<file path="src/rtl/uart_rx_if.sv">
// Receive-side bundle of the UART: serial line in, deframed bytes out on valid/ready,
// plus error pulses and a busy flag.
interface uart_rx_if;
  logic       rx;
  logic       rx_ready;
  logic [7:0] rx_data;
  logic       rx_valid;
  logic       frame_err;
  logic       overrun_err;
  logic       busy;

  modport master (
    output rx, rx_ready,
    input  rx_data, rx_valid, frame_err, overrun_err, busy
  );

  modport slave (
    input  rx, rx_ready,
    output rx_data, rx_valid, frame_err, overrun_err, busy
  );
endinterface

</file>
<file path="src/rtl/uart_rx.sv">
// 8N1 UART receiver: two-flop synchronizer, mid-bit sampling FSM, registered valid/ready
// output with one-cycle framing and overrun error pulses.
module uart_rx #(
  parameter int unsigned CLKS_PER_BIT = 434
) (
  input logic      clk,
  input logic      rst,
  uart_rx_if.slave bus
);
  localparam int unsigned HALF_BIT = CLKS_PER_BIT / 2;
  localparam int unsigned CntW     = $clog2(CLKS_PER_BIT);
  localparam logic [CntW-1:0] BitLast  = CntW'(CLKS_PER_BIT - 1);
  localparam logic [CntW-1:0] HalfLast = CntW'(HALF_BIT - 1);

  typedef enum logic [2:0] {StIdle, StStart, StData, StStop, StWaitHigh} state_e;

  state_e          state_q, state_d;
  logic            rx_meta_q, rx_s_q;
  logic [CntW-1:0] cnt_q, cnt_d;
  logic [2:0]      idx_q, idx_d;
  logic [7:0]      shift_q, shift_d;
  logic [7:0]      data_q, data_d;
  logic            valid_q, valid_d;
  logic            frame_err_q, frame_err_d;
  logic            overrun_q, overrun_d;

  always_ff @(posedge clk or posedge rst) begin
    if (rst) begin
      rx_meta_q   <= 1'b1;
      rx_s_q      <= 1'b1;
      state_q     <= StIdle;
      cnt_q       <= '0;
      idx_q       <= '0;
      shift_q     <= '0;
      data_q      <= '0;
      valid_q     <= 1'b0;
      frame_err_q <= 1'b0;
      overrun_q   <= 1'b0;
    end else begin
      rx_meta_q   <= bus.rx;
      rx_s_q      <= rx_meta_q;
      state_q     <= state_d;
      cnt_q       <= cnt_d;
      idx_q       <= idx_d;
      shift_q     <= shift_d;
      data_q      <= data_d;
      valid_q     <= valid_d;
      frame_err_q <= frame_err_d;
      overrun_q   <= overrun_d;
    end
  end

  always_comb begin
    state_d     = state_q;
    cnt_d       = cnt_q;
    idx_d       = idx_q;
    shift_d     = shift_q;
    data_d      = data_q;
    valid_d     = valid_q & ~bus.rx_ready;
    frame_err_d = 1'b0;
    overrun_d   = 1'b0;

    unique case (state_q)
      StIdle: begin
        if (!rx_s_q) begin
          state_d = StStart;
          cnt_d   = '0;
        end
      end
      StStart: begin
        if (cnt_q == HalfLast) begin
          cnt_d = '0;
          idx_d = '0;
          // A start bit that is high again at mid-bit was a glitch.
          state_d = rx_s_q ? StIdle : StData;
        end else begin
          cnt_d = cnt_q + CntW'(1);
        end
      end
      StData: begin
        if (cnt_q == BitLast) begin
          cnt_d          = '0;
          shift_d[idx_q] = rx_s_q;
          idx_d          = idx_q + 3'd1;
          if (idx_q == 3'd7) state_d = StStop;
        end else begin
          cnt_d = cnt_q + CntW'(1);
        end
      end
      StStop: begin
        if (cnt_q == BitLast) begin
          cnt_d = '0;
          if (rx_s_q) begin
            // Newest byte always wins; a pending unconsumed byte is flagged as lost.
            data_d    = shift_q;
            valid_d   = 1'b1;
            overrun_d = valid_q & ~bus.rx_ready;
            state_d   = StIdle;
          end else begin
            frame_err_d = 1'b1;
            state_d     = StWaitHigh;
          end
        end else begin
          cnt_d = cnt_q + CntW'(1);
        end
      end
      StWaitHigh: begin
        if (rx_s_q) state_d = StIdle;
      end
      default: state_d = StIdle;
    endcase
  end

  assign bus.rx_data     = data_q;
  assign bus.rx_valid    = valid_q;
  assign bus.frame_err   = frame_err_q;
  assign bus.overrun_err = overrun_q;
  assign bus.busy        = (state_q != StIdle);
endmodule

</file>
<file path="src/flat_wrapper.sv">
// flat-port wrapper written by rule: the top's interface ports become plain ports
module uart_rx_flat 
#(
  parameter int unsigned CLKS_PER_BIT = 434
)
  (clk, rst, bus_rx, bus_rx_ready, bus_rx_data, bus_rx_valid, bus_frame_err, bus_overrun_err, bus_busy);
  uart_rx_if bus_i ();
  input logic clk;
  input logic rst;
  input wire logic [$bits(bus_i.rx)-1:0] bus_rx;
  input wire logic [$bits(bus_i.rx_ready)-1:0] bus_rx_ready;
  output wire logic [$bits(bus_i.rx_data)-1:0] bus_rx_data;
  output wire logic [$bits(bus_i.rx_valid)-1:0] bus_rx_valid;
  output wire logic [$bits(bus_i.frame_err)-1:0] bus_frame_err;
  output wire logic [$bits(bus_i.overrun_err)-1:0] bus_overrun_err;
  output wire logic [$bits(bus_i.busy)-1:0] bus_busy;
  assign bus_i.rx = bus_rx;
  assign bus_i.rx_ready = bus_rx_ready;
  assign bus_rx_data = bus_i.rx_data;
  assign bus_rx_valid = bus_i.rx_valid;
  assign bus_frame_err = bus_i.frame_err;
  assign bus_overrun_err = bus_i.overrun_err;
  assign bus_busy = bus_i.busy;
  uart_rx #(.CLKS_PER_BIT(CLKS_PER_BIT)) u_core (.clk(clk), .rst(rst), .bus(bus_i));
endmodule
</file>
<file path="config.mk">
export PLATFORM = ihp-sg13g2
export DESIGN_NAME = uart_rx_flat
export DESIGN_NICKNAME = d
export VERILOG_FILES = /design/src/rtl/uart_rx_if.sv /design/src/rtl/uart_rx.sv /design/src/flat_wrapper.sv
export SDC_FILE = /design/constraint.sdc
export NUM_CORES = 1
export LEC_CHECK = 0
export ABC_CLOCK_PERIOD_IN_PS = 2400
export BUFFER_PORTS_ARGS = -buffer_cell sg13g2_buf_2
export CAP_MARGIN = 20
export CORE_MARGIN = 18
export CORE_UTILIZATION = 35
export CTS_CLUSTER_DIAMETER = 120
export DETAILED_ROUTE_END_ITERATION = 10
export GPL_TIMING_DRIVEN = 0
export MAX_ROUTING_LAYER = Metal4
export PLACE_DENSITY_LB_ADDON = 0.1
export SETUP_SLACK_MARGIN = 0.4
export SLEW_MARGIN = 10
export SYNTH_ARGS = -nofsm -noshare
export SYNTH_HDL_FRONTEND = slang
export SYNTH_SLANG_ARGS = --single-unit
</file>
<file path="constraint.sdc">
create_clock -name clk -period 2.4 [get_ports clk]
set_input_delay 0.48 -clock clk [delete_from_list [all_inputs] [get_ports clk]]
set_output_delay 0.48 -clock clk [all_outputs]
set_load 0.03 [all_outputs]
</file>
After elaboration in Yosys (flattened, before gate mapping)

Cells that the tools add are included.
W data, S select, Z words.

Register bits after elaboration: 36
Latch bits: 0
RAM bits: 0
Bits in read-only memories: 0
Input port bits: 4
Word-level logic and storage cells: 68
Memories kept: 0

$add $sub $neg: 2
Multipliers: 0
Divide/modulo/power cells: 0
Magnitude comparators: 2
Equality and inequality tests: 13
Shift-type cells: 0
Multiplexer cells: 28
Bitwise gates (word level): 2
Reductions and logical operators: 11

Operator list:

| operator              | count |
|---|---|
| $mux W3               | 9 |
| $mux W9               | 3 |
| $pmux W9 S3           | 1 |
| $pmux W3 S5           | 1 |
| $mux W1               | 10 |
| $ne A2 B1 Y1 const B  | 5 |
| $add A9 B1 Y9 const B | 1 |
| $eq A9 B8 Y1 const B  | 1 |
| $eq A9 B9 Y1 const B  | 1 |
| $bwmux W8             | 1 |
| $eq A3 B2 Y1 const B  | 2 |
| $eq A3 B3 Y1 const B  | 2 |
| $pmux W3 S2           | 1 |
| $reduce_and A3 Y1     | 2 |
| $reduce_and A6 Y1     | 1 |
| $reduce_bool A3 Y1    | 2 |
| $lt A3 B4 Y1 const B  | 1 |
| $reduce_and A2 Y1     | 2 |
| $add A3 B1 Y3 const B | 1 |
| $demux W1 S3          | 1 |
| $eq A3 B1 Y1 const B  | 1 |
| $ge A3 B1 Y1 const B  | 1 |
| $logic_not A3 Y1      | 1 |
| $mux W2               | 1 |
| 6 further kinds       | 6 |

Longest topological paths before layout

Depth after elaboration: 5
Depth in mapped cells: 7
Depth with buffers taken out: 5

Worst setup path after synthesis

No wires, ideal clock.

Path type: register to output
Start point: reg u_core.state_q[1]
End point: out bus_busy
Arrival time: 621 ps
Path slack: 1,299 ps
Stages on the path, launching flop included: 4
Path buffers: 1
Path through: dfrbpq_1 buf_1 nor2_1 nand2_1

Word-level cells in the longest chain between the ends: 1

Ends and longest elaborated chain:

| element                  | RTL line           | text |
|---|---|---|
| start: declaration       | uart_rx.sv:17      | `state_e state_q, state_d;` |
| start signal: assignment | uart_rx.sv:31      | `state_q <= StIdle;` |
| start signal: assignment | uart_rx.sv:42      | `state_q <= state_d;` |
| $reduce_bool A3 Y1       | uart_rx.sv:118     | `assign bus.busy = (state_q != StIdle);` |
| end: declaration         | flat_wrapper.sv:16 | `output wire logic [$bits(bus_i.busy)-1:0] bus_busy;` |

Every way passes these cells.

Worst setup path in the final report

Ends and elaborated chain as after synthesis.

==> impl_results.html <==
<table>
<tr><th>Metric</th><th>Value</th></tr>
<tr><th colspan="2">GRT</th></tr>
<tr><td>Number of global-route vias before repair</td><td>1383</td></tr>
<tr><td>Global-route wire length before repair</td><td>8.31 mm</td></tr>
<tr><td>Initial antenna violation count</td><td>0</td></tr>
<tr><td>Total gr overflow</td><td>0</td></tr>
<tr><td>GRT Total Usage</td><td>6.19%</td></tr>
<tr><td>Maximum number of pins on one net before global-route repair</td><td>9</td></tr>
<tr><th colspan="2">Power and ir drop</th></tr>
<tr><td>P per Cell Area</td><td>362 nW/um2</td></tr>
<tr><td>IR Drop Worst-Case VDD</td><td>2100 uV</td></tr>
<tr><td>Leakage power total</td><td>0.353 uW</td></tr>
<tr><th colspan="2">Logic synthesis</th></tr>
<tr><td>Post-synthesis instance area</td><td>3190 um2</td></tr>
<tr><td>Yosys synthesis warning count</td><td>1</td></tr>
<tr><td>Share of synthesized area occupied by flip-flops and latches</td><td>55.2%</td></tr>
<tr><td>Number of synthesized register bits</td><td>36</td></tr>
<tr><td>Mean cell area of the mapped netlist</td><td>18.5 um2</td></tr>
<tr><td>Synthesized Nets</td><td>177</td></tr>
<tr><td>Top cells by area, synth</td><td>sg13g2_dfrbpq_1 (55%), sg13g2_mux2_1 (9.1%), sg13g2_nor2_1 (4.1%), sg13g2_nand2_1 (3.6%), sg13g2_nor3_1 (2.6%)</td></tr>
<tr><td>Library cells used by synthesis</td><td>31</td></tr>
<tr><td>Share of Yosys cell area claimed by the top area cell type</td><td>55.2%</td></tr>
<tr><td>Synthesized instance count</td><td>173</td></tr>
<tr><td>Cell taking the most area after synthesis</td><td>sg13g2_dfrbpq_1</td></tr>
<tr><th colspan="2">Clock tree</th></tr>
<tr><td>Clock H-tree levels</td><td>3</td></tr>
<tr><td>Number of buffers added by the clock tree synthesis step</td><td>9</td></tr>
<tr><td>TritonCTS clock tree</td><td>done</td></tr>
<tr><td>Source-to-sink clock delay at the later pin of the worst-skew pair</td><td>0.22 ns</td></tr>
<tr><td>Sink Count</td><td>36</td></tr>
<tr><td>Clock Path Buffers</td><td>2</td></tr>
<tr><td>Resized cells post-CTS</td><td>0</td></tr>
<tr><td>Clock root cell</td><td>sg13g2_buf_4</td></tr>
<tr><td># Post-CTS Setup Buffers</td><td>0</td></tr>
<tr><td>Hold buffer count at CTS</td><td>0</td></tr>
<tr><td>CTS clk-pin slew, worst paths</td><td>0.04 ns</td></tr>
<tr><th colspan="2">Floorplan</th></tr>
<tr><td>Top-level port count</td><td>16</td></tr>
<tr><td>Well-tap cell count</td><td>0</td></tr>
<tr><td>Starting utilization of the core area</td><td>35.6%</td></tr>
<tr><td>Die width</td><td>132 um</td></tr>
<tr><td>Row count</td><td>25</td></tr>
<tr><td>Vertical extent of the die</td><td>132 um</td></tr>
<tr><td>Area inside the core boundary</td><td>8980 um2</td></tr>
<tr><td>Floorplan die area</td><td>17300 um2</td></tr>
<tr><th colspan="2">STA</th></tr>
<tr><td>Max-slew violations</td><td>0</td></tr>
<tr><td>Worst slew margin</td><td>83.9%</td></tr>
<tr><td>Post-route worst hold slack</td><td>0.196 ns</td></tr>
<tr><td>Highest Clock Rate</td><td>642 MHz</td></tr>
<tr><td>Number of max-fanout violations in the final report</td><td>0</td></tr>
<tr><td>Final setup violation count</td><td>0</td></tr>
<tr><td>Setup Skew</td><td>0.00447 ns</td></tr>
<tr><td>Fin crit period</td><td>1.56 ns</td></tr>
<tr><td>Sum Neg Setup Slack</td><td>0 ns</td></tr>
<tr><td>Worst Tran Pin Value</td><td>0.402 ns</td></tr>
<tr><td>Endpoints failing hold</td><td>0</td></tr>
<tr><td>Setup repair after global routing missed its margin</td><td>false</td></tr>
<tr><td>Final worst-path cycle share</td><td>64.9%</td></tr>
<tr><th colspan="2">Critical path</th></tr>
<tr><td>Slowest cell on crit path</td><td>sg13g2_dfrbpq_1</td></tr>
<tr><td>CP Launch Type</td><td>register</td></tr>
<tr><td>WP data arrival</td><td>1.08 ns</td></tr>
<tr><td>Crit path capture type</td><td>primary output</td></tr>
<tr><td>Req. time, crit path</td><td>1.92 ns</td></tr>
<tr><td>Longest individual stage delay on the worst path</td><td>0.21 ns</td></tr>
<tr><td>Crit-path most repeated cell</td><td>sg13g2_buf_1</td></tr>
<tr><td>Crit Path Category</td><td>reg -&gt; out</td></tr>
<tr><td>Cell breakdown of the critical path</td><td>buf_1 -&gt; buf_1 -&gt; nor2_1 -&gt; nand2_1 -&gt; buf_2</td></tr>
<tr><td>Worst-path maximum fanout</td><td>8</td></tr>
<tr><th colspan="2">Placed design</th></tr>
<tr><td>IO Port Bufs</td><td>15</td></tr>
<tr><td>Detailed-placement wirelength estimate</td><td>3.79 mm</td></tr>
<tr><td>Total placed instance area</td><td>3420 um2</td></tr>
<tr><td>Global placer's final weighted congestion</td><td>0.565</td></tr>
<tr><th colspan="2">Routing</th></tr>
<tr><td>DRT Pass-1 Iters</td><td>4</td></tr>
<tr><td>Post-detailed-routing wire length</td><td>5.04 mm</td></tr>
<tr><td>Routed length on Metal3</td><td>2.30 mm</td></tr>
<tr><td>Post-route antenna net violation count</td><td>0</td></tr>
<tr><td>Remaining routing DRC violations</td><td>0</td></tr>
<tr><td>Vias per std cell</td><td>6.05</td></tr>
<tr><td>Metal2 routed wirelength after detailed routing</td><td>2.71 mm</td></tr>
<tr><td>Drt initial violations</td><td>76</td></tr>
<tr><td>Routed wire per std cell</td><td>23.5 um</td></tr>
<tr><td>Routed length on Metal4</td><td>25 um</td></tr>
<tr><td>Via count</td><td>1295</td></tr>
<tr><th colspan="2">Final layout</th></tr>
<tr><td>Fraction of final layout cells with drive strength greater than 1</td><td>15.9%</td></tr>
<tr><td>Count of inserted antenna diode cells</td><td>0</td></tr>
<tr><td>Post-route cell area</td><td>3580 um2</td></tr>
<tr><td>Number of inserted filler cells in the final layout</td><td>566</td></tr>
<tr><td>Area growth syn-to-layout</td><td>12.0%</td></tr>
<tr><td>Nets</td><td>216</td></tr>
<tr><th colspan="2">Status</th></tr>
<tr><td>Run status</td><td>completed</td></tr>
<tr><th colspan="2">Flow run</th></tr>
<tr><td>Maxcap violations</td><td>0</td></tr>
<tr><th colspan="2">Worst hold path</th></tr>
<tr><td>Kind of path behind the tightest hold check</td><td>reg -&gt; reg</td></tr>
</table>
-- per-layer routing --
metal | vias up | share of wire (%) | global-route usage, %
Metal5 | - | 0 | -
Metal4 | 0 | 0.50 | 0
Metal3 | 5 | 46 | 6.75
Metal2 | 591 | 54 | 11.6
Metal1 | 699 | - | -
-- critical path: cells and delay by family, from the launching register on --
kind                   cells  cell delay [ns]
DFF                        1             0.21
buffers and inverters      3             0.37
and+or+nand+nor            2             0.27
-- logic make-up after synthesis --
| family | synth area share (%) |
|---|---|
| flip-flops | 55.2 |
| AO/OA/AOI/OAI | 5.17 |
| buffers and inverters | 4.38 |
| AND/OR/NAND/NOR | 22.5 |
| XOR/XNOR | 3.64 |
| multiplexers | 9.09 |
-- Yosys cell counts (all sizes together) --
| master | count |
|---|---|
| a21o | 1 |
| a21oi | 7 |
| a221oi | 1 |
| a22oi | 1 |
| and2 | 4 |
| and3 | 2 |
| buf | 7 |
| dfrbpq | 36 |
| inv | 9 |
| mux2 | 16 |
| nand2 | 16 |
| nand2b | 3 |
| nand3 | 6 |
| nand3b | 1 |
| nand4 | 5 |
| nor2 | 19 |
| nor2b | 7 |
| nor3 | 10 |
| nor4 | 4 |
| o21ai | 7 |
| or2 | 2 |
| or3 | 1 |
| xnor2 | 5 |
| xor2 | 3 |
-- through the flow --
step / total power [uW] / worst slack [ns] / utilization, % / instances
final: 1290 / 0.842 / 39.8 / 214
after global routing: 1350 / 0.732 / 39.8 / 214
after CTS: 1310 / 0.857 / 39.8 / 214
after detailed placement: 1020 / 0.901 / 38.1 / 201
after global placement: 1010 / 0.771 / 37.1 / 188
after floorplan: 993 / 1.09 / - / 173
-- layout make-up --
class	count	area [um2]	area share, %
inverter	9	49.0	1.37
buffer	7	90.7	2.54
clock inverter	4	21.8	0.609
clock buffer	9	131	3.65
sequential	36	1760	49.3
timing repair buffer	28	230	6.44
multi-input combinational	121	1290	36.1
-- power breakdown --
group	internal, uW	switching [uW]
combinational	41.9	44.1
sequential	883	42.0
clock	142	139
-- worst paths after layout --
path	from	endpoint	slack (ns)	cells after the start
setup / recovery	u_core.state_q[1]$_DFFE_PP0P_	bus_busy	0.84	5
hold / removal	u_core.rx_meta_q$_DFF_PP1_	u_core.rx_s_q$_DFF_PP1_	0.20	0
setup reg to reg	u_core.cnt_q[8]$_DFFE_PP0P_	u_core.bus.rx_data[7]$_DFFE_PP0P_	0.90	9
hold reg to reg	u_core.rx_meta_q$_DFF_PP1_	u_core.rx_s_q$_DFF_PP1_	0.20	0
max in group asynchronous	rst	u_core.bus.rx_data[4]$_DFFE_PP0P_	1.23	5
min in group asynchronous	rst	u_core.idx_q[0]$_DFFE_PP0P_	0.59	3
-- placed cells by master (no fill, tap or decap) --
cell	instances
sg13g2_o21ai_1	7
sg13g2_a22oi_1	1
sg13g2_buf_4	12
sg13g2_a221oi_1	1
sg13g2_nand2b_1	3
sg13g2_nor3_2	1
sg13g2_buf_2	16
sg13g2_nor4_2	1
sg13g2_nand3b_1	1
sg13g2_nor2_1	18
sg13g2_nor2b_1	7
sg13g2_nor4_1	3
sg13g2_xnor2_1	5
sg13g2_nor3_1	9
sg13g2_and2_1	4
sg13g2_a21oi_1	7
sg13g2_and3_1	2
sg13g2_inv_1	13
sg13g2_nand3_1	6
sg13g2_nor2_2	1
sg13g2_or2_1	1
sg13g2_buf_1	15
sg13g2_a21o_1	1
sg13g2_nand2_1	16
sg13g2_or3_2	1
sg13g2_or2_2	1
sg13g2_nand4_1	5
sg13g2_xor2_1	3
sg13g2_dfrbpq_1	36
sg13g2_mux2_1	16
sg13g2_buf_8	1
-- registers in the layout, indices dropped and copies added (netlist names) --
signal                  cells
u_core.bus.frame_err        1
u_core.bus.overrun_err      1
u_core.bus.rx_data          8
u_core.bus.rx_valid         1
u_core.cnt_q                9
u_core.idx_q                3
u_core.rx_meta_q            1
u_core.rx_s_q               1
u_core.shift_q              8
u_core.state_q              3
Note: power is estimated with default switching activity, not from simulation.
